File: src/rtl/gate_share_pkg.sv
// Shared types for the gate_share_arbiter slice: opcode and FSM state encodings.
package gate_share_pkg;

   localparam int OP_W = 2;

   typedef enum logic [OP_W-1:0] {
      OP_NOR  = 2'b00,
      OP_NAND = 2'b01,
      OP_XOR  = 2'b10,
      OP_AND  = 2'b11
   } op_e;

   typedef enum logic [1:0] {
      ST_IDLE = 2'b00,
      ST_EXEC = 2'b01,
      ST_RESP = 2'b10
   } state_e;

endpackage

File: src/rtl/gate_share_rr_pick.sv
// Combinational round-robin picker: first valid requester after last_grant, wrapping.
module gate_share_rr_pick #(
   parameter int NUM_REQ = 4,
   parameter int IDW     = 2
) (
   input  logic [NUM_REQ-1:0] req_valid_i,
   input  logic [IDW-1:0]     last_grant_i,
   output logic [NUM_REQ-1:0] grant_o,
   output logic [IDW-1:0]     idx_o,
   output logic               any_o
);

   logic [IDW:0]   cand_s;
   logic [IDW-1:0] cand_idx_s;

   // Walk the ring starting one past the last winner; the first hit is latched.
   always_comb begin
      grant_o    = '0;
      idx_o      = '0;
      any_o      = 1'b0;
      cand_s     = '0;
      cand_idx_s = '0;
      for (int i = 1; i <= NUM_REQ; i++) begin
         cand_s = {1'b0, last_grant_i} + (IDW+1)'(i);
         if (cand_s >= (IDW+1)'(NUM_REQ)) begin
            cand_s = cand_s - (IDW+1)'(NUM_REQ);
         end else begin
            cand_s = cand_s;
         end
         cand_idx_s = cand_s[IDW-1:0];
         if (!any_o && req_valid_i[cand_idx_s]) begin
            any_o               = 1'b1;
            idx_o               = cand_idx_s;
            grant_o[cand_idx_s] = 1'b1;
         end else begin
            any_o = any_o;
         end
      end
   end

endmodule

File: src/rtl/gate_share_arbiter.sv
// Round-robin time-shared NOR/NAND/XOR/AND unit with tagged valid/ready response.
// Optional: define GATE_SHARE_OPCNT_EN to add a saturating 16-bit op_count output.
module gate_share_arbiter
   import gate_share_pkg::*;
#(
   parameter int NUM_REQ = 4,
   parameter int WIDTH   = 8
) (
   input  logic                       clk,
   input  logic                       rst_n,
   input  logic [NUM_REQ-1:0]         req_valid,
   input  logic [NUM_REQ*WIDTH-1:0]   req_a,
   input  logic [NUM_REQ*WIDTH-1:0]   req_b,
   input  logic [NUM_REQ*OP_W-1:0]    req_op,
   output logic [NUM_REQ-1:0]         req_ready,
   output logic                       rsp_valid,
   output logic [$clog2(NUM_REQ)-1:0] rsp_id,
   output logic [WIDTH-1:0]           rsp_data,
   input  logic                       rsp_ready
`ifdef GATE_SHARE_OPCNT_EN
   ,
   output logic [15:0]                op_count
`endif
);

   localparam int IDW = $clog2(NUM_REQ);

   function automatic logic [WIDTH-1:0] gate_eval(input op_e op,
                                                  input logic [WIDTH-1:0] a,
                                                  input logic [WIDTH-1:0] b);
      logic [WIDTH-1:0] r;
      case (op)
         OP_NOR:  r = ~(a | b);
         OP_NAND: r = ~(a & b);
         OP_XOR:  r = a ^ b;
         OP_AND:  r = a & b;
         default: r = '0;
      endcase
      return r;
   endfunction

   state_e             state_q;
   logic [WIDTH-1:0]   a_q, b_q, rsp_data_q;
   op_e                op_q;
   logic [IDW-1:0]     id_q, last_grant_q, rsp_id_q;
   logic               rsp_valid_q;

   logic [NUM_REQ-1:0] pick_gnt_s;
   logic [IDW-1:0]     pick_idx_s;
   logic               pick_any_s;
   logic               accept_s;
   logic [WIDTH-1:0]   sel_a_s, sel_b_s;
   op_e                sel_op_s;

   gate_share_rr_pick #(
      .NUM_REQ (NUM_REQ),
      .IDW     (IDW)
   ) u_pick (
      .req_valid_i  (req_valid),
      .last_grant_i (last_grant_q),
      .grant_o      (pick_gnt_s),
      .idx_o        (pick_idx_s),
      .any_o        (pick_any_s)
   );

   // Ready only reaches the winner while idle and out of reset.
   always_comb begin
      req_ready = '0;
      if (rst_n && (state_q == ST_IDLE) && pick_any_s) begin
         req_ready = pick_gnt_s;
      end else begin
         req_ready = '0;
      end
   end

   // Winner's operands, muxed out of the packed request buses.
   always_comb begin
      sel_a_s  = req_a[pick_idx_s*WIDTH +: WIDTH];
      sel_b_s  = req_b[pick_idx_s*WIDTH +: WIDTH];
      sel_op_s = op_e'(req_op[pick_idx_s*OP_W +: OP_W]);
      accept_s = |(req_valid & req_ready);
   end

   // Control FSM with registered response outputs.
   always_ff @(posedge clk or negedge rst_n) begin
      if (!rst_n) begin
         state_q      <= ST_IDLE;
         a_q          <= '0;
         b_q          <= '0;
         op_q         <= OP_NOR;
         id_q         <= '0;
         last_grant_q <= IDW'(NUM_REQ-1);
         rsp_valid_q  <= 1'b0;
         rsp_data_q   <= '0;
         rsp_id_q     <= '0;
      end else begin
         case (state_q)
            ST_IDLE: begin
               if (accept_s) begin
                  a_q          <= sel_a_s;
                  b_q          <= sel_b_s;
                  op_q         <= sel_op_s;
                  id_q         <= pick_idx_s;
                  last_grant_q <= pick_idx_s;
                  state_q      <= ST_EXEC;
               end else begin
                  state_q      <= ST_IDLE;
               end
            end
            ST_EXEC: begin
               rsp_data_q  <= gate_eval(op_q, a_q, b_q);
               rsp_id_q    <= id_q;
               rsp_valid_q <= 1'b1;
               state_q     <= ST_RESP;
            end
            ST_RESP: begin
               if (rsp_ready) begin
                  rsp_valid_q <= 1'b0;
                  state_q     <= ST_IDLE;
               end else begin
                  state_q     <= ST_RESP;
               end
            end
            default: begin
               rsp_valid_q <= 1'b0;
               state_q     <= ST_IDLE;
            end
         endcase
      end
   end

   assign rsp_valid = rsp_valid_q;
   assign rsp_id    = rsp_id_q;
   assign rsp_data  = rsp_data_q;

`ifdef GATE_SHARE_OPCNT_EN
   logic [15:0] op_count_q, op_count_d;

   // Count completed response handshakes, saturating at all-ones.
   always_comb begin
      op_count_d = op_count_q;
      if (rsp_valid_q && rsp_ready && (op_count_q != 16'hFFFF)) begin
         op_count_d = op_count_q + 16'd1;
      end else begin
         op_count_d = op_count_q;
      end
   end

   // Operation counter register.
   always_ff @(posedge clk or negedge rst_n) begin
      if (!rst_n) begin
         op_count_q <= 16'd0;
      end else begin
         op_count_q <= op_count_d;
      end
   end

   assign op_count = op_count_q;
`endif

endmodule

File: config.mk
export PLATFORM = asap7
export DESIGN_NAME = gate_share_arbiter
export DESIGN_NICKNAME = d
export VERILOG_FILES = /design/src/rtl/gate_share_pkg.sv /design/src/rtl/gate_share_rr_pick.sv /design/src/rtl/gate_share_arbiter.sv
export SDC_FILE = /design/constraint.sdc
export NUM_CORES = 1
export LEC_CHECK = 0
export BUFFER_PORTS_ARGS = -buffer_cell BUFx2_ASAP7_75t_R
export CAP_MARGIN = 20
export CORE_ASPECT_RATIO = 0.7
export CORE_MARGIN = 2.5
export CORE_UTILIZATION = 50
export CORNER = TC
export DETAILED_ROUTE_END_ITERATION = 10
export PLACE_DENSITY = 0.87
export REMOVE_ABC_BUFFERS = 1
export SYNTH_ARGS = -nofsm -noshare
export SYNTH_HDL_FRONTEND = slang
export SYNTH_HIERARCHICAL = 1
export SYNTH_MINIMUM_KEEP_SIZE = 0
export SYNTH_SLANG_ARGS = --single-unit
File: constraint.sdc
# times in ps, capacitances in fF
create_clock -name clk -period 760 [get_ports clk]
set_input_delay 114 -clock clk [delete_from_list [all_inputs] [get_ports clk]]
set_output_delay 114 -clock clk [all_outputs]
set_load 0.5 [all_outputs]
File: asap7_excerpts/config.mk
# Some lines of asap7/config.mk
# A value set with ?= is a default, which the design's own settings replace.
export DONT_USE_CELLS          = *x1p*_ASAP7* *xp*_ASAP7*
export DONT_USE_CELLS          += SDF* ICG*
export PLACE_DENSITY ?= 0.60
export MIN_ROUTING_LAYER       ?= M2
export MIN_CLK_ROUTING_LAYER   ?= M4
export MAX_ROUTING_LAYER       ?= M7
File: asap7_excerpts/tech.lef
# Some lines of asap7/lef/asap7_tech_1x_201209.lef
LAYER M1
  TYPE ROUTING ;
  DIRECTION VERTICAL ;
  PITCH 0.036 ;
  WIDTH 0.018 ;
END M1
LAYER M2
  TYPE ROUTING ;
  DIRECTION HORIZONTAL ;
  WIDTH 0.018 ;
  PITCH 0.045 0.036 ;
END M2
LAYER M3
  TYPE ROUTING ;
  DIRECTION VERTICAL ;
  PITCH 0.036 ;
  WIDTH 0.018 ;
END M3
LAYER M4
  TYPE ROUTING ;
  DIRECTION HORIZONTAL ;
  PITCH 0.048 ;
  WIDTH 0.024 ;
END M4
LAYER M5
  TYPE ROUTING ;
  DIRECTION VERTICAL ;
  PITCH 0.048 ;
  WIDTH 0.024 ;
END M5
LAYER M6
  TYPE ROUTING ;
  DIRECTION HORIZONTAL ;
  PITCH 0.064 ;
  WIDTH 0.032 ;
END M6
LAYER M7
  TYPE ROUTING ;
  DIRECTION VERTICAL ;
  PITCH 0.064 ;
  WIDTH 0.032 ;
  TYPE ROUTING ;
  DIRECTION VERTICAL ;
END M7
# Some lines of asap7/lef/asap7sc7p5t_28_R_1x_220121a.lef
SITE asap7sc7p5t
  CLASS CORE ;
  SIZE 0.054 BY 0.270 ;
END asap7sc7p5t
File: asap7_excerpts/setRC.tcl
# Some lines of asap7/setRC.tcl
# Resistance in kohm and capacitance in fF, per um of wire. Final timing uses extracted values instead.
set_layer_rc -layer M2 -resistance 4.62311E-02 -capacitance 1.84542E-01
set_layer_rc -layer M3 -resistance 3.63251E-02 -capacitance 1.53955E-01
set_layer_rc -layer M4 -resistance 2.03083E-02 -capacitance 1.89434E-01
set_layer_rc -layer M5 -resistance 1.93005E-02 -capacitance 1.71593E-01
set_layer_rc -layer M6 -resistance 1.18619E-02 -capacitance 1.76146E-01
set_layer_rc -layer M7 -resistance 1.25311E-02 -capacitance 1.47030E-01
set_wire_rc -signal -resistance 3.23151E-02 -capacitance 1.73323E-01
set_wire_rc -clock -resistance 5.13971E-02 -capacitance 1.44549E-01
File: asap7_excerpts/cells.lib
/* Parts of the Liberty data used for synthesis and timing (excerpt, values as in the source).
   Cells: for some kinds of gate, the type with the most instances after synthesis of the first run.
   Some cells of the worst setup path after layout of the first run are included. Some of that
   path's arcs have their delay table, in full. Of an arc's conditions, only those that set its
   delay on the path are kept. All files have the units and conditions of the first. Other cells,
   attributes and tables are omitted. */
/* asap7/lib/NLDM/asap7sc7p5t_AO_RVT_TT_nldm_211120.lib.gz */
library (asap7sc7p5t_AO_RVT_TT_nldm_211120) {
  delay_model : table_lookup;
  capacitive_load_unit (1,ff);
  leakage_power_unit : "1pW";
  time_unit : "1ps";
  voltage_unit : "1V";
  nom_temperature : 25;
  nom_voltage : 0.7;
  operating_conditions (PVT_0P7V_25C) {
    process : 1;
    temperature : 25;
    voltage : 0.7;
  }
  lu_table_template (delay_template_7x7_x1) {
    variable_1 : input_net_transition;
    variable_2 : total_output_net_capacitance;
  }
  cell (AO21x1_ASAP7_75t_R) {
    area : 0.08748;
    pin (Y) {
      direction : output;
      function : "(A1 * A2) + (B)";
      max_capacitance : 46.08;
      timing () {
        related_pin : "B";
        timing_sense : positive_unate;
        timing_type : combinational;
        when : "(!A1 * A2)";
        cell_fall (delay_template_7x7_x1) {
          index_1 ("5, 10, 20, 40, 80, 160, 320");
          index_2 ("0.72, 1.44, 2.88, 5.76, 11.52, 23.04, 46.08");
          values ( \
            "20.81, 23.8612, 29.1279, 38.7999, 57.5879, 94.9455, 169.559", \
            "22.0584, 25.1099, 30.3734, 40.0511, 58.8442, 96.2096, 170.819", \
            "24.6174, 27.6486, 32.9208, 42.6057, 61.4042, 98.7667, 173.379", \
            "28.9417, 32.0751, 37.433, 47.1668, 65.987, 103.329, 177.942", \
            "35.149, 38.4277, 43.9538, 53.8348, 72.8262, 110.203, 184.794", \
            "44.1108, 47.6239, 53.3742, 63.4855, 82.4563, 120.003, 194.66", \
            "57.3373, 61.3034, 67.5283, 77.9373, 96.9572, 134.506, 209.271" \
          );
        }
      }
    }
    pin (A1) {
      direction : input;
      capacitance : 0.556025;
    }
    pin (A2) {
      direction : input;
      capacitance : 0.57002;
    }
    pin (B) {
      direction : input;
      capacitance : 0.570737;
    }
  }
}
/* asap7/lib/NLDM/asap7sc7p5t_INVBUF_RVT_TT_nldm_220122.lib.gz */
library (asap7sc7p5t_INVBUF_RVT_TT_nldm_211120) {
  lu_table_template (delay_template_7x7_x1) {
    variable_1 : input_net_transition;
    variable_2 : total_output_net_capacitance;
  }
  cell (INVx1_ASAP7_75t_R) {
    area : 0.04374;
    leakage_power () {
      value : 51.1588;
    }
    pin (Y) {
      direction : output;
      function : "!A";
      max_capacitance : 46.08;
      timing () {
        related_pin : "A";
        timing_sense : negative_unate;
        timing_type : combinational;
        cell_rise (delay_template_7x7_x1) {
          index_1 ("5, 10, 20, 40, 80, 160, 320");
          index_2 ("0.72, 1.44, 2.88, 5.76, 11.52, 23.04, 46.08");
          values ( \
            "6.90715, 9.84125, 15.5755, 26.9756, 49.6911, 95.0852, 185.841", \
            "8.69936, 11.6159, 17.3129, 28.738, 51.4415, 96.774, 187.526", \
            "11.5932, 15.2686, 21.1646, 32.4575, 55.0418, 100.506, 191.151", \
            "15.6899, 20.6986, 28.2361, 39.9619, 62.513, 107.798, 198.791", \
            "21.0838, 28.1233, 38.7407, 54.3196, 77.9532, 123.03, 213.516", \
            "28.5652, 38.3047, 53.061, 74.7708, 106.1, 154.007, 243.749", \
            "38.8422, 52.0426, 72.259, 102.852, 146.785, 210.057, 305.864" \
          );
        }
      }
    }
    pin (A) {
      direction : input;
      capacitance : 0.619928;
    }
  }
}
/* asap7/lib/NLDM/asap7sc7p5t_OA_RVT_TT_nldm_211120.lib.gz */
library (asap7sc7p5t_OA_RVT_TT_nldm_211120) {
  cell (OA211x2_ASAP7_75t_R) {
    area : 0.11664;
    leakage_power () {
      value : 158.446;
    }
    pin (Y) {
      direction : output;
      function : "(A1 * B * C) + (A2 * B * C)";
      max_capacitance : 92.16;
    }
    pin (A1) {
      direction : input;
      capacitance : 0.488092;
    }
    pin (A2) {
      direction : input;
      capacitance : 0.516908;
    }
    pin (B) {
      direction : input;
      capacitance : 0.393812;
    }
    pin (C) {
      direction : input;
      capacitance : 0.404454;
    }
  }
}
/* asap7/lib/NLDM/asap7sc7p5t_SIMPLE_RVT_TT_nldm_211120.lib.gz */
library (asap7sc7p5t_SIMPLE_RVT_TT_nldm_211120) {
  lu_table_template (delay_template_7x7_x1) {
    variable_1 : input_net_transition;
    variable_2 : total_output_net_capacitance;
  }
  cell (AND2x2_ASAP7_75t_R) {
    area : 0.08748;
    pin (Y) {
      direction : output;
      function : "(A * B)";
      max_capacitance : 92.16;
      timing () {
        related_pin : "A";
        timing_sense : positive_unate;
        timing_type : combinational;
        cell_fall (delay_template_7x7_x1) {
          index_1 ("5, 10, 20, 40, 80, 160, 320");
          index_2 ("1.44, 2.88, 5.76, 11.52, 23.04, 46.08, 92.16");
          values ( \
            "19.9919, 23.1239, 28.4419, 38.1415, 57.0317, 94.551, 169.473", \
            "21.725, 24.9537, 30.1952, 40.002, 58.8645, 96.4032, 171.287", \
            "25.4196, 28.5315, 33.8085, 43.554, 62.4467, 99.9708, 174.893", \
            "32.0602, 35.2617, 40.5906, 50.3558, 69.2527, 106.786, 181.715", \
            "42.0096, 45.4473, 51.0381, 60.9304, 79.8153, 117.313, 192.227", \
            "56.0245, 59.8294, 65.762, 75.786, 94.7709, 132.358, 207.182", \
            "75.3548, 79.7091, 86.2756, 96.7841, 115.751, 153.2, 228.1" \
          );
        }
      }
    }
    pin (A) {
      direction : input;
      capacitance : 0.483326;
    }
    pin (B) {
      direction : input;
      capacitance : 0.526322;
    }
  }
  cell (NAND2x1_ASAP7_75t_R) {
    area : 0.08748;
    leakage_power () {
      value : 91.2355;
    }
    pin (Y) {
      direction : output;
      function : "(!A) + (!B)";
      max_capacitance : 46.08;
    }
    pin (A) {
      direction : input;
      capacitance : 0.990183;
    }
    pin (B) {
      direction : input;
      capacitance : 0.990331;
    }
  }
}
# Yosys cells after proc, flatten, opt, wreduce, memory -nomap -nowiden
# Index checks and enable logic that the tools add are counted.
# totals
regBits,35
inputBits,79
word_cells,104
# classes
add_sub_neg,8
order_cmp,12
eq_ne,6
n_shift,3
mux,39
n_bitwise,10
n_reduce_logical,17
# ops
cell,count
32-bit by 6-bit variable part select with 8-bit output,2
8-bit case mux with 4 select lines,1
4-bit two-way mux,5
2-bit two-way mux,9
8-bit NOT,2
1-bit two-way mux,14
"3-bit greater-or-equal comparator, second input constant",4
"2-bit by 3-bit less-than comparator with 1-bit output, second input constant",4
4-bit bitwise OR,3
1-bit logical AND,9
8-bit AND,1
1-bit binary-select mux with 2-bit select,4
1-bit demux with 2-bit select,4
"2-bit by 1-bit greater-or-equal comparator with 1-bit output, second input constant",4
8-bit bitwise OR,1
8-bit by 4-bit variable part select with 2-bit output,1
"2-bit by 1-bit subtractor with 2-bit output, second input constant",4
8-bit bitwise XOR,1
"2-bit by 2-bit adder with 3-bit output, second input constant",2
"2-bit equality test, second input constant",3
2-bit case mux with 3 select lines,1
4-bit AND,1
"2-bit by 1-bit equality test with 1-bit output, second input constant",2
2-bit zero test,2
8 further kinds,11

# Longest topological paths before layout
# Gate-level depths: netlist of the first run.
# logic_depth
word_depth,21
depth_mapped,11
depth_no_buf,9

# Cells and area by module
# Netlist of the first run, hierarchy kept.
# by_module_without_submodules
module,instances,cells_per_inst,area_per_inst_um2,seq_area_each_um2
gate_share_arbiter,1,306,38.170,13.268
gate_share_rr_pick,1,32,3.135,0.000

# Worst setup path after synthesis of the first run
# Ideal clock, no wire load.
# synth_path
path_kind,input-to-reg
startpoint,input req_valid[0]
endpoint,register op_q[1]
setup_ps,18.9
arrival_ps,324.1
t_required_ps,741.1
setup_slack_ps,417.0
path_stages,9
cell_sequence,INVx1 -> OA21x2 -> AO21x1 -> AO21x2 -> BUFx2 -> BUFx2 -> OA211x2 -> OAI21x1 -> OA21x2
# synth_between
word_cells_on_any_way,35
cone_classes,1 x shift; 21 x mux; 4 x bitwise; 9 x reduce/logical
# synth_rtl
element,line_no,rtl
start: declaration,gate_share_arbiter.sv:11,"input logic [NUM_REQ-1:0] req_valid,"
1-bit binary-select mux with 2-bit select,gate_share_rr_pick.sv:31,if (!any_o && req_valid_i[cand_idx_s]) begin
1-bit two-way mux (implied by the code),gate_share_rr_pick.sv:31,
1-bit two-way mux,gate_share_rr_pick.sv:31,
1-bit zero test,gate_share_rr_pick.sv:31,
1-bit logical AND,gate_share_rr_pick.sv:31,
1-bit two-way mux,gate_share_rr_pick.sv:31,
1-bit zero test,gate_share_rr_pick.sv:31,
1-bit logical AND,gate_share_rr_pick.sv:31,
1-bit two-way mux,gate_share_rr_pick.sv:31,
1-bit zero test,gate_share_rr_pick.sv:31,
1-bit logical AND,gate_share_rr_pick.sv:31,
2-bit two-way mux (*),gate_share_rr_pick.sv:31,
named net pick_idx_s[0],gate_share_arbiter.sv:49,logic [IDW-1:0] pick_idx_s;
8-bit by 4-bit variable part select with 2-bit output (*),gate_share_arbiter.sv:80,sel_op_s = op_e'(req_op[pick_idx_s*OP_W +: OP_W]);
end signal: assignment,gate_share_arbiter.sv:102,op_q <= sel_op_s;
end: declaration,gate_share_arbiter.sv:44,op_e op_q;
# The timed path passes the listed nets; every way through them passes the cells marked *. The select of a mux whose other input is x is not followed.
# A chain may end at the register's enable or synchronous reset.

# Worst setup path in the final report of the first run
# layout_path
startpoint,register last_grant_q[1]
endpoint,output req_ready[1]
# layout_between
word_cells_on_any_way,63
cone_classes,8 x add/sub; 12 x order compare; 29 x mux; 3 x bitwise; 11 x reduce/logical
# layout_rtl
element,line_no,rtl
start: declaration,gate_share_arbiter.sv:45,"logic [IDW-1:0] id_q, last_grant_q, rsp_id_q;"
start signal: assignment,gate_share_arbiter.sv:92,last_grant_q <= IDW'(NUM_REQ-1);
start signal: assignment,gate_share_arbiter.sv:104,last_grant_q <= pick_idx_s;
"parallel branches: the longest is 14 deep, another holds 2-bit by 1-bit adder with 3-bit output",n/a,
4-bit two-way mux (*),gate_share_rr_pick.sv:31,
named net pick_gnt_s[1],gate_share_arbiter.sv:48,logic [NUM_REQ-1:0] pick_gnt_s;
4-bit two-way mux (*),gate_share_arbiter.sv:69,if (rst_n && (state_q == ST_IDLE) && pick_any_s) begin
end: declaration,gate_share_arbiter.sv:15,"output logic [NUM_REQ-1:0] req_ready,"
# Mark *: on every way through the listed nets, which the timed path passes. The select of a mux whose other input is x is not followed.

# Cells and area after synthesis of the first run, for the excerpt's cell types
# synth_cells_by_type
lib_cell,count,area_um2
INVx1,76,3.324
OA211x2,44,5.132
NAND2x1,42,3.674
AO21x1,13,1.137
AND2x2,7,0.612
other types (22),156,27.425
total,338,41.305

# Slew, load and delay along the final worst setup path of the first run
# With extracted wires. A load is pins plus wire; the timer also models wire resistance, so a delay can differ from the table's value at that load.
# layout_path_start
path_kind,reg-to-output
launch_clock_arrival_ps,54.5
# layout_path_arcs
lib_cell,pins,edge_in_out,wire_delay_in_ps,input_transition_ps,fanout,load_cap_fF,arc_delay_ps
DFFASRHQNx1,CLK to QN,rise to fall,0.0,21.1,2,2.25,68.5
INVx1,A to Y,fall to rise,0.3,34.4,11,10.37,55.0
INVx1,A to Y,rise to fall,1.8,98.8,3,2.12,30.3
AO21x1,B to Y,fall to fall,0.2,36.3,1,0.46,27.0
AO22x1,B1 to Y,fall to fall,0.0,8.7,1,0.60,25.2
AND2x2,B to Y,fall to fall,0.0,10.6,2,1.04,20.0
AND2x2,A to Y,fall to fall,0.1,8.8,1,0.78,19.8
BUFx2,A to Y,fall to fall,0.1,7.7,1,0.83,18.1
# layout_path_end
arrival_ps,321.1
t_required_ps,646.0
setup_slack_ps,324.9

==> summary.md, run 1 <==
| Metric | Value |
|---|---|
| Synth unique cells | 27 |
| Comb pwr share | 59.9% |
| Die height | roughly 13 µm |
| Part of the power in the clock network | roughly 10% |
| Largest net degree at the start of global routing | 74 |
| Flop pwr share | approximately 30% |
| Worst-path cell chain | INVx1 -> INVx1 -> AO21x1 -> AO22x1 -> AND2x2 -> AND2x2 -> BUFx2 |
| GR Overflow Total | 0 |
| RSZ-0062 raised after global routing | false |
| FF-to-FF setup slack | 328 ps |
| Final WL | 945 µm |
| WP data arrival | ~320 ps |
| Layout Skew | between 2 and 3 ps |
| CTS Sinks | 35 |
| Layout fillers | ~430 |
| Rows | 27 |
| Hold endpoint | last_grant_q[0] |
| Ant. Diodes | 0 |
| Clock transition at the registers of the reported paths | roughly 21 ps |
| Post-synthesis average cell area | 0.122 µm² |
| YS warnings | 33 |
| Fin crit share | between 50% and 60% |
| P&R area growth vs syn | 20.6% |
| Crit-path max cell delay | 69 ps |
| Worst setup EP type | output port |
| Clock Path Buffers | 2 |
| Post-synthesis register bit count | 35 |
| I/O pin count | 94 |
| Final setup vio count | 0 |
| Vias in the first global route | about 3200 |
| Post-route antenna net violation count | 0 |
| Fin nets | about 530 |
| Root buf cell | BUFx4 |
| Share of cells above drive strength 1 | 44.4% |
| Slew @ Worst Pin | ~220 ps |
| Core box area | about 80 µm² |
| Final worst slack | around 320 ps |
| Post-synthesis sequential area ratio | between 30% and 40% |
| Initial drt markers | 65 |
| GPL Wtd Cong | roughly 0.55 |
| M4 wire length | roughly 160 µm |
| Hold Startpoint | last_grant_q[0] |
| Hold path depth | 1 |
| TritonRoute pass-1 iters | 4 |
| Setup TNS | 0 ps |
| Commonest non-fill, non-tap cell in the layout | BUFx2 |
| Final HPWL DP | about 770 µm |
| P_sw | about 160 µW |
| VDD IR max | ~0.0037 V |
| Fin. Hold Viols | 0 |
| Reg2reg end | last_grant_q[0] |
| Via density | roughly 6.5 |
| Static leakage | between 0.03 and 0.04 µW |
| DR WL M3 | ~430 µm |
| Req. time, crit path | around 650 ps |
| Most frequent cells in the layout | BUFx2 (93), INVx1 (76), OA211x2 (44), NAND2x1 (42) |
| Avg WL per Cell | around 1.9 µm |
| R2R Path Start | last_grant_q[1] |
| # hold bufs at CTS | 0 |
| Outcome | finished clean |
| CTS tree | done |
| Achievable Freq | around 2300 MHz |
| TritonCTS buffer count | 5 |
| Core Util, Final | a little over three fifths |
| Worst min path class | flop to flop |
| Post-synthesis cell count | 338 |
| DRC | 0 |
| Final min period | between 400 and 500 ps |
| Post-CTS setup buffer count | 0 |
| Max-slew violations | 0 |
| Max-cap violations | 0 |
| Crit path max-delay cell type | DFFASRHQNx1 |
| Die X | between 15 and 20 µm |
| First-pass GRT wire length | 1490 µm |
| Synthesized cell area | 41.3 µm² |
| Initial Util | roughly 52% |
| Crit Path Class | flop to output port |
| Crit start category | flop |
| M2 Routed Length | between 200 and 300 µm |
| Vias | 3317 |
| GRT Overall Usage | 5.63% |
| CTS H-tree depth | 2 |
| Switching Fraction | a little under 40% |
| DP Worst Slack | between 300 and 400 ps |
| FF-to-FF path depth | 9 |
| Max_slew headroom | 31.4% |
| Clock Latency Late Sink | about 55 ps |
| I/O Buffers | 93 |
| Crit Path Max Fanout | 11 |
| Post-CTS sizing | 0 |
| Power Density | around 8100 nW/µm² |
| Cell Int Power | 246 µW |
| Die area | 200 µm² |
how the worst max path moves through the flow:
stage	endpoint	cells past startpoint	slack [ps]	from
5_1_grt	last_grant_q[0]	9	312	last_grant_q[1]
3_3_place_gp	b_q[6]	4	320	rst_n
2_1_floorplan	op_q[0]	7	243	req_valid[1]
4_1_cts	req_ready[1]	7	326	last_grant_q[1]
6_report	req_ready[1]	7	325	last_grant_q[1]
3_5_place_dp	last_grant_q[1]	9	317	req_valid[3]
per-layer routing:
metal	up-vias	GRT usage, %
M1	1317	-
M2	1708	10.5
M3	229	10.6
M4	61	4.29
M5	2	2.24
M6	0	0
M7	-	0
final cells by class:
class / instances / area [µm²] / share of cell area [%]
tie cells: 35 / 1.53 / 3.07
well taps: 54 / 1.57 / 3.16
flip-flops and latches: 35 / 13.3 / 26.6
repair buffers: 94 / 6.93 / 13.9
clock inverters: 1 / 0.0729 / 0.146
multi-input cells: 205 / 22.2 / 44.6
inverters: 76 / 3.32 / 6.67
clock buffers: 7 / 0.889 / 1.79
Yosys cell counts:
library cell  instances  area (µm²)
INVx1                76        3.32
OA211x2              44        5.13
NAND2x1              42        3.67
DFFASRHQNx1          35        13.3
OA21x2               28        2.86
OAI21x1              23        2.68
AO21x1               13        1.14
OR3x1                10       0.875
BUFx2                 9       0.656
OAI22x1               9        1.31
MAJx2                 8        1.05
XNOR2x2               8        1.28
AND2x2                7       0.612
BUFx3                 6       0.525
AO22x1                4       0.525
BUFx12f               3       0.787
AO32x1                2       0.233
BUFx6f                2       0.292
AND4x2                1       0.117
AO21x2                1       0.102
AOI21x1               1       0.117
AOI221x1              1       0.204
BUFx8                 1       0.175
NAND2x2               1       0.146
NOR2x1                1      0.0875
OR2x2                 1      0.0875
TIEHIx1               1      0.0437
power groups by stage:
stage | clock network [µW] | logic, µW | registers [µW]
after global routing | 42.1 | 253 | 123
after floorplan | 0 | 207 | 118
after CTS | 40.7 | 242 | 121
after global placement | 0 | 237 | 121
final | 40.5 | 241 | 121
after detailed placement | 0 | 242 | 123
state kept, by name (all words and copies together) (netlist names):
| register | flops |
|---|---|
| b_q | 8 |
| op_q | 2 |
| rsp_valid | 1 |
| last_grant_q | 2 |
| state_q | 2 |
| rsp_data | 8 |
| id_q | 2 |
| rsp_id | 2 |
| a_q | 8 |
metrics by stage:
stage	std cells	cell area, µm²	hold slack (ps)	total power, µW
floorplan	351	40.4	55.1	325
global placement	499	48.9	57.0	359
detailed placement	499	48.9	57.3	364
CTS	507	49.8	56.9	404
global route	507	49.8	59.0	418
finish	507	49.8	56.6	402
critical path: cells and delay by family, from the launching register on:
family,cells,cell delay (ps)
DFF,1,69
buffers and inverters,3,103
AOI/OAI and AO/OA,2,52
and+or+nand+nor,2,40
logic make-up after synthesis:
logic type | after synthesis | share of synthesized area [%]
compound gates | 126 | 34.6
xor+xnor | 8 | 3.11
fa+ha+maj | 8 | 2.54
buf+inv | 97 | 13.9
flops | 35 | 32.1
other cells | 1 | 0.106
simple gates | 63 | 13.6
(Power assumes the default switching activity.)
==> run 2: changes to the inputs <==
--- a/config.mk
+++ b/config.mk
@@ -5,6 +5,7 @@
 export SDC_FILE = /design/constraint.sdc
 export NUM_CORES = 1
 export LEC_CHECK = 0
+export ABC_AREA = 1
 export BUFFER_PORTS_ARGS = -buffer_cell BUFx2_ASAP7_75t_R
 export CAP_MARGIN = 20
 export CORE_ASPECT_RATIO = 0.7
@@ -12,7 +13,7 @@
 export CORE_UTILIZATION = 50
 export CORNER = TC
 export DETAILED_ROUTE_END_ITERATION = 10
-export PLACE_DENSITY = 0.87
+export PLACE_DENSITY = 0.88
 export REMOVE_ABC_BUFFERS = 1
 export SYNTH_ARGS = -nofsm -noshare
 export SYNTH_HDL_FRONTEND = slang
==> constraint.sdc (replaced) <==
# times in ps, capacitances in fF
create_clock -name clk -period 355 [get_ports clk]
set_input_delay 53.25 -clock clk [delete_from_list [all_inputs] [get_ports clk]]
set_output_delay 53.25 -clock clk [all_outputs]
set_load 0.5 [all_outputs]
==> run 2 against run 1 <==
- the flow now finishes with violations (setup timing)
- count of clock-buffer cells in the layout is the same
- die area grew 9.0%
- global-route usage grew 1.5 points
- via count grew 25%
- sequential share of layout area shrank 6.0 points
- setup slack lost 410 ps
- worst hold slack lost 34 ps
- critical path type unchanged
- wire length grew 39%
- register-to-register slack lost 410 ps
==> summary.md, run 2 <==
| Metric | Value |
|---|---|
| Max-slew violations | 0 (unchanged) |
| Clock transition at the registers of the reported paths | 22 ps (was 21 ps) |
| Yosys top cell area share | 28.2% (was 32.1%) |
| Post-synthesis register bit count | 35 (unchanged) |
| GPL Wtd Cong | 0.588 (was 0.548) |
| RSZ-0062 raised after global routing | true (was false) |
| Fraction of registers with async set/reset | 100% (unchanged) |
| Commonest cells in the netlist | OAI21x1 (105), INVx1 (47), AO21x1 (39) (was INVx1 (76), OA211x2 (44), NAND2x1 (42)) |
| Rows | 29 (was 27) |
| Final worst slack | -87.9 ps (was 325 ps) |
| GRT M3 Usage | 13.5% (was 10.6%) |
| First-pass GRT wire length | 2050 µm (was 1490 µm) |
| CTS Sinks | 35 (unchanged) |
| Fin. Hold Viols | 0 (unchanged) |
| YS warnings | 33 (unchanged) |
| GRT Overall Usage | 7.15% (was 5.63%) |
| Die X | 16.6 µm (was 15.9 µm) |
| Hold endpoint | rsp_valid (was last_grant_q[0]) |
| GR Overflow Total | 0 (unchanged) |
| Req. time, crit path | 302 ps (was 646 ps) |
| Largest net degree at the start of global routing | 36 (was 74) |
| M2 usage | 13.8% (was 10.5%) |
| Clock Path Buffers | 2 (unchanged) |
| Reg2reg end | id_q[1] (was last_grant_q[0]) |
| Slew @ Worst Pin | 155 ps (was 220 ps) |
| Final HPWL DP | 1030 µm (was 774 µm) |
| Share of cells above drive strength 1 | 40.4% (was 44.4%) |
| Via density | 6.67 (was 6.54) |
| Hold Startpoint | rsp_ready (was last_grant_q[0]) |
| Fin crit share | 125% |
| I/O Buffers | 93 (unchanged) |
| Root buf cell | BUFx4 (unchanged) |
| Post-synth top flop | DFFASRHQNx1 (unchanged) |
| FF-to-FF path depth | 16 (was 9) |
| Most frequent cell after synthesis | OAI21x1 (was INVx1) |
| Synth area leader | DFFASRHQNx1 (unchanged) |
| Worst min path class | primary input to flop (was flop to flop) |
| Die height | 13.1 µm (was 12.6 µm) |
| Final min period | between 400 and 500 ps |
| Core box area | 90.5 µm² (was 78.7 µm²) |
| Final setup vio count | 27 (was 0) |
| I/O pin count | 94 (unchanged) |
| R2R Path Start | last_grant_q[0] (was last_grant_q[1]) |
| Clock Latency Late Sink | 55 ps (about the same) |
| TritonRoute pass-1 iters | 4 (unchanged) |
| Max_slew headroom | 51.6% (was 31.4%) |
| Synth unique cells | 23 (was 27) |
| Most frequent cells in the layout | OAI21x1 (105), BUFx2 (90), BUFx3 (47), INVx1 (45), AO21x1 (38) (was BUFx2 (93), INVx1 (76), OA211x2 (44), NAND2x1 (42)) |
| Hold path depth | 3 (was 1) |
| Avg WL per Cell | 2.11 µm (was 1.86 µm) |
| Die area | 218 µm² (was 200 µm²) |
| Commonest non-fill, non-tap cell in the layout | OAI21x1 (was BUFx2) |
| Synthesized cell area | 47.1 µm² (was 41.3 µm²) |
| CTS tree | done (unchanged) |
| Achievable Freq | between 2000 and 2500 MHz |
| Post-route antenna net violation count | 0 (unchanged) |
| Crit Path Max Fanout | 8 (was 11) |
| Initial Util | 52.1% (was 52.5%) |
| Final WL | 1320 µm (was 945 µm) |
| Max-cap violations | 0 (unchanged) |
| P&R area growth vs syn | 36.2% (was 20.6%) |
| DRC | 0 (unchanged) |
| DP Worst Slack | -90.5 ps (was 317 ps) |
| Crit start category | flop (unchanged) |
| Crit Path Class | flop to output port (unchanged) |
| Grt peak-use layer | M2 (was M3) |
| Vias in the first global route | 4011 (was 3171) |
| WP data arrival | 390 ps (was 321 ps) |
| Worst setup EP type | output port (unchanged) |
| FF-to-FF setup slack | -87 ps (was 328 ps) |
| TritonCTS buffer count | 5 (unchanged) |
| Top post-synthesis cells by area | DFFASRHQNx1 (28%), OAI21x1 (26%), AO21x1 (7.2%) (was DFFASRHQNx1 (32%), OA211x2 (12%), NAND2x1 (8.9%)) |
| GR Util M4 | 4.81% (was 4.29%) |
| Post-synthesis sequential area ratio | 28.2% (was 32.1%) |
| Vias | 4156 (was 3317) |
| Fin nets | 643 (was 531) |
| Post-synthesis average cell area | 0.122 µm² (about the same) |
| CTS H-tree depth | 2 (unchanged) |
| Post-synthesis cell count | 385 (was 338) |
| Initial drt markers | 187 (was 65) |
| Layout Skew | 3.28 ps (was 2.87 ps) |
| Outcome | finished with violations (was finished clean) |
| Violated checks | setup timing |
| Ant. Diodes | 0 (unchanged) |
| # hold bufs at CTS | 0 (unchanged) |
==> run 2: cell count changes after synthesis, sizes merged, moves of 9 or more <==
cell / delta
OA211: -44
OAI22: -9
INV: -24
OAI21: +82
AO21: +25
NOR2: +36
AOI21: +12
NAND2: -23
NAND3: +11
==> run 2: repair_timing <==
| action | in CTS | in global routing |
|---|---|---|
| endpoints found under the setup margin | 27 | 27 |
| endpoints found under the hold margin | 0 | 0 |
| gates resized for setup | 25 | 11 |
| cloned | 2 | 1 |
| setup buffers | 14 | 2 |
| pin swaps | 16 | 8 |
==> run 2: stage by stage <==
step	std cells	setup TNS, ps	util, %	hold slack, ps	cell area [µm²]
finish	623	-2229	70.9	22.2	64.2
global placement	596	-1889	66.3	56.2	60.0
detailed placement	596	-2228	66.3	56.6	60.0
global route	623	-2493	70.9	20.9	64.2
CTS	620	-2089	69.9	22.2	63.3
floorplan	394	-7034	-	26.6	46.3
==> run 2: kinds of logic after synthesis <==
family                 share of synthesized area (%)
buffers and inverters                           9.87
flip-flops                                      28.2
AO/OA/AOI/OAI                                   41.0
other                                         0.0928
AND/OR/NAND/NOR                                 20.2
XOR/XNOR                                       0.712
==> run 2: how the worst max path moves through the flow <==
stage | slack [ps] | startpoint | end | cells after the start
after floorplan | -318 | last_grant_q[0] | a_q[0] | 14
after global placement | -79 | last_grant_q[0] | b_q[2] | 17
after detailed placement | -90 | last_grant_q[0] | a_q[1] | 16
after CTS | -82 | last_grant_q[0] | req_ready[1] | 13
after global routing | -97 | last_grant_q[0] | req_ready[2] | 13
final | -88 | last_grant_q[0] | req_ready[2] | 12
==> run 2: final cells by class <==
type | count | area (µm²)
Fill cell | 397 | 26.3
Inverter | 52 | 2.41
Clock buffer | 7 | 0.787
Sequential cell | 35 | 13.3
Clock inverter | 1 | 0.0875
Multi-Input combinational cell | 272 | 29.8
Timing Repair Buffer | 163 | 14.6
Tie cell | 35 | 1.53
Tap cell | 58 | 1.69
==> run 2: critical path: stages (launching register included) <==
cell and delay, ps:
DFFASRHQNx1 70, INVx3 26, XNOR2x1 34, BUFx3 27, NAND2x1 11, NAND2x1 19, INVx2 14, OR3x1 33
NAND2x1 20, NOR2x2 19, BUFx6f 24, AND2x4 19, BUFx6f 15
==> run 2: layer usage <==
metal / wire [µm] / share of wire, % / vias to the layer above
M1: - / - / 1597
M2: 408 / 31 / 2146
M3: 596 / 45 / 335
M4: 225 / 17 / 76
M5: 85 / 6.5 / 2
M6: 1 / 0.076 / 0
M7: 0 / 0 / -
Power of run 2 is not shown: default switching activity piles up to over one toggle a cycle in this logic, so the estimate is an artifact.
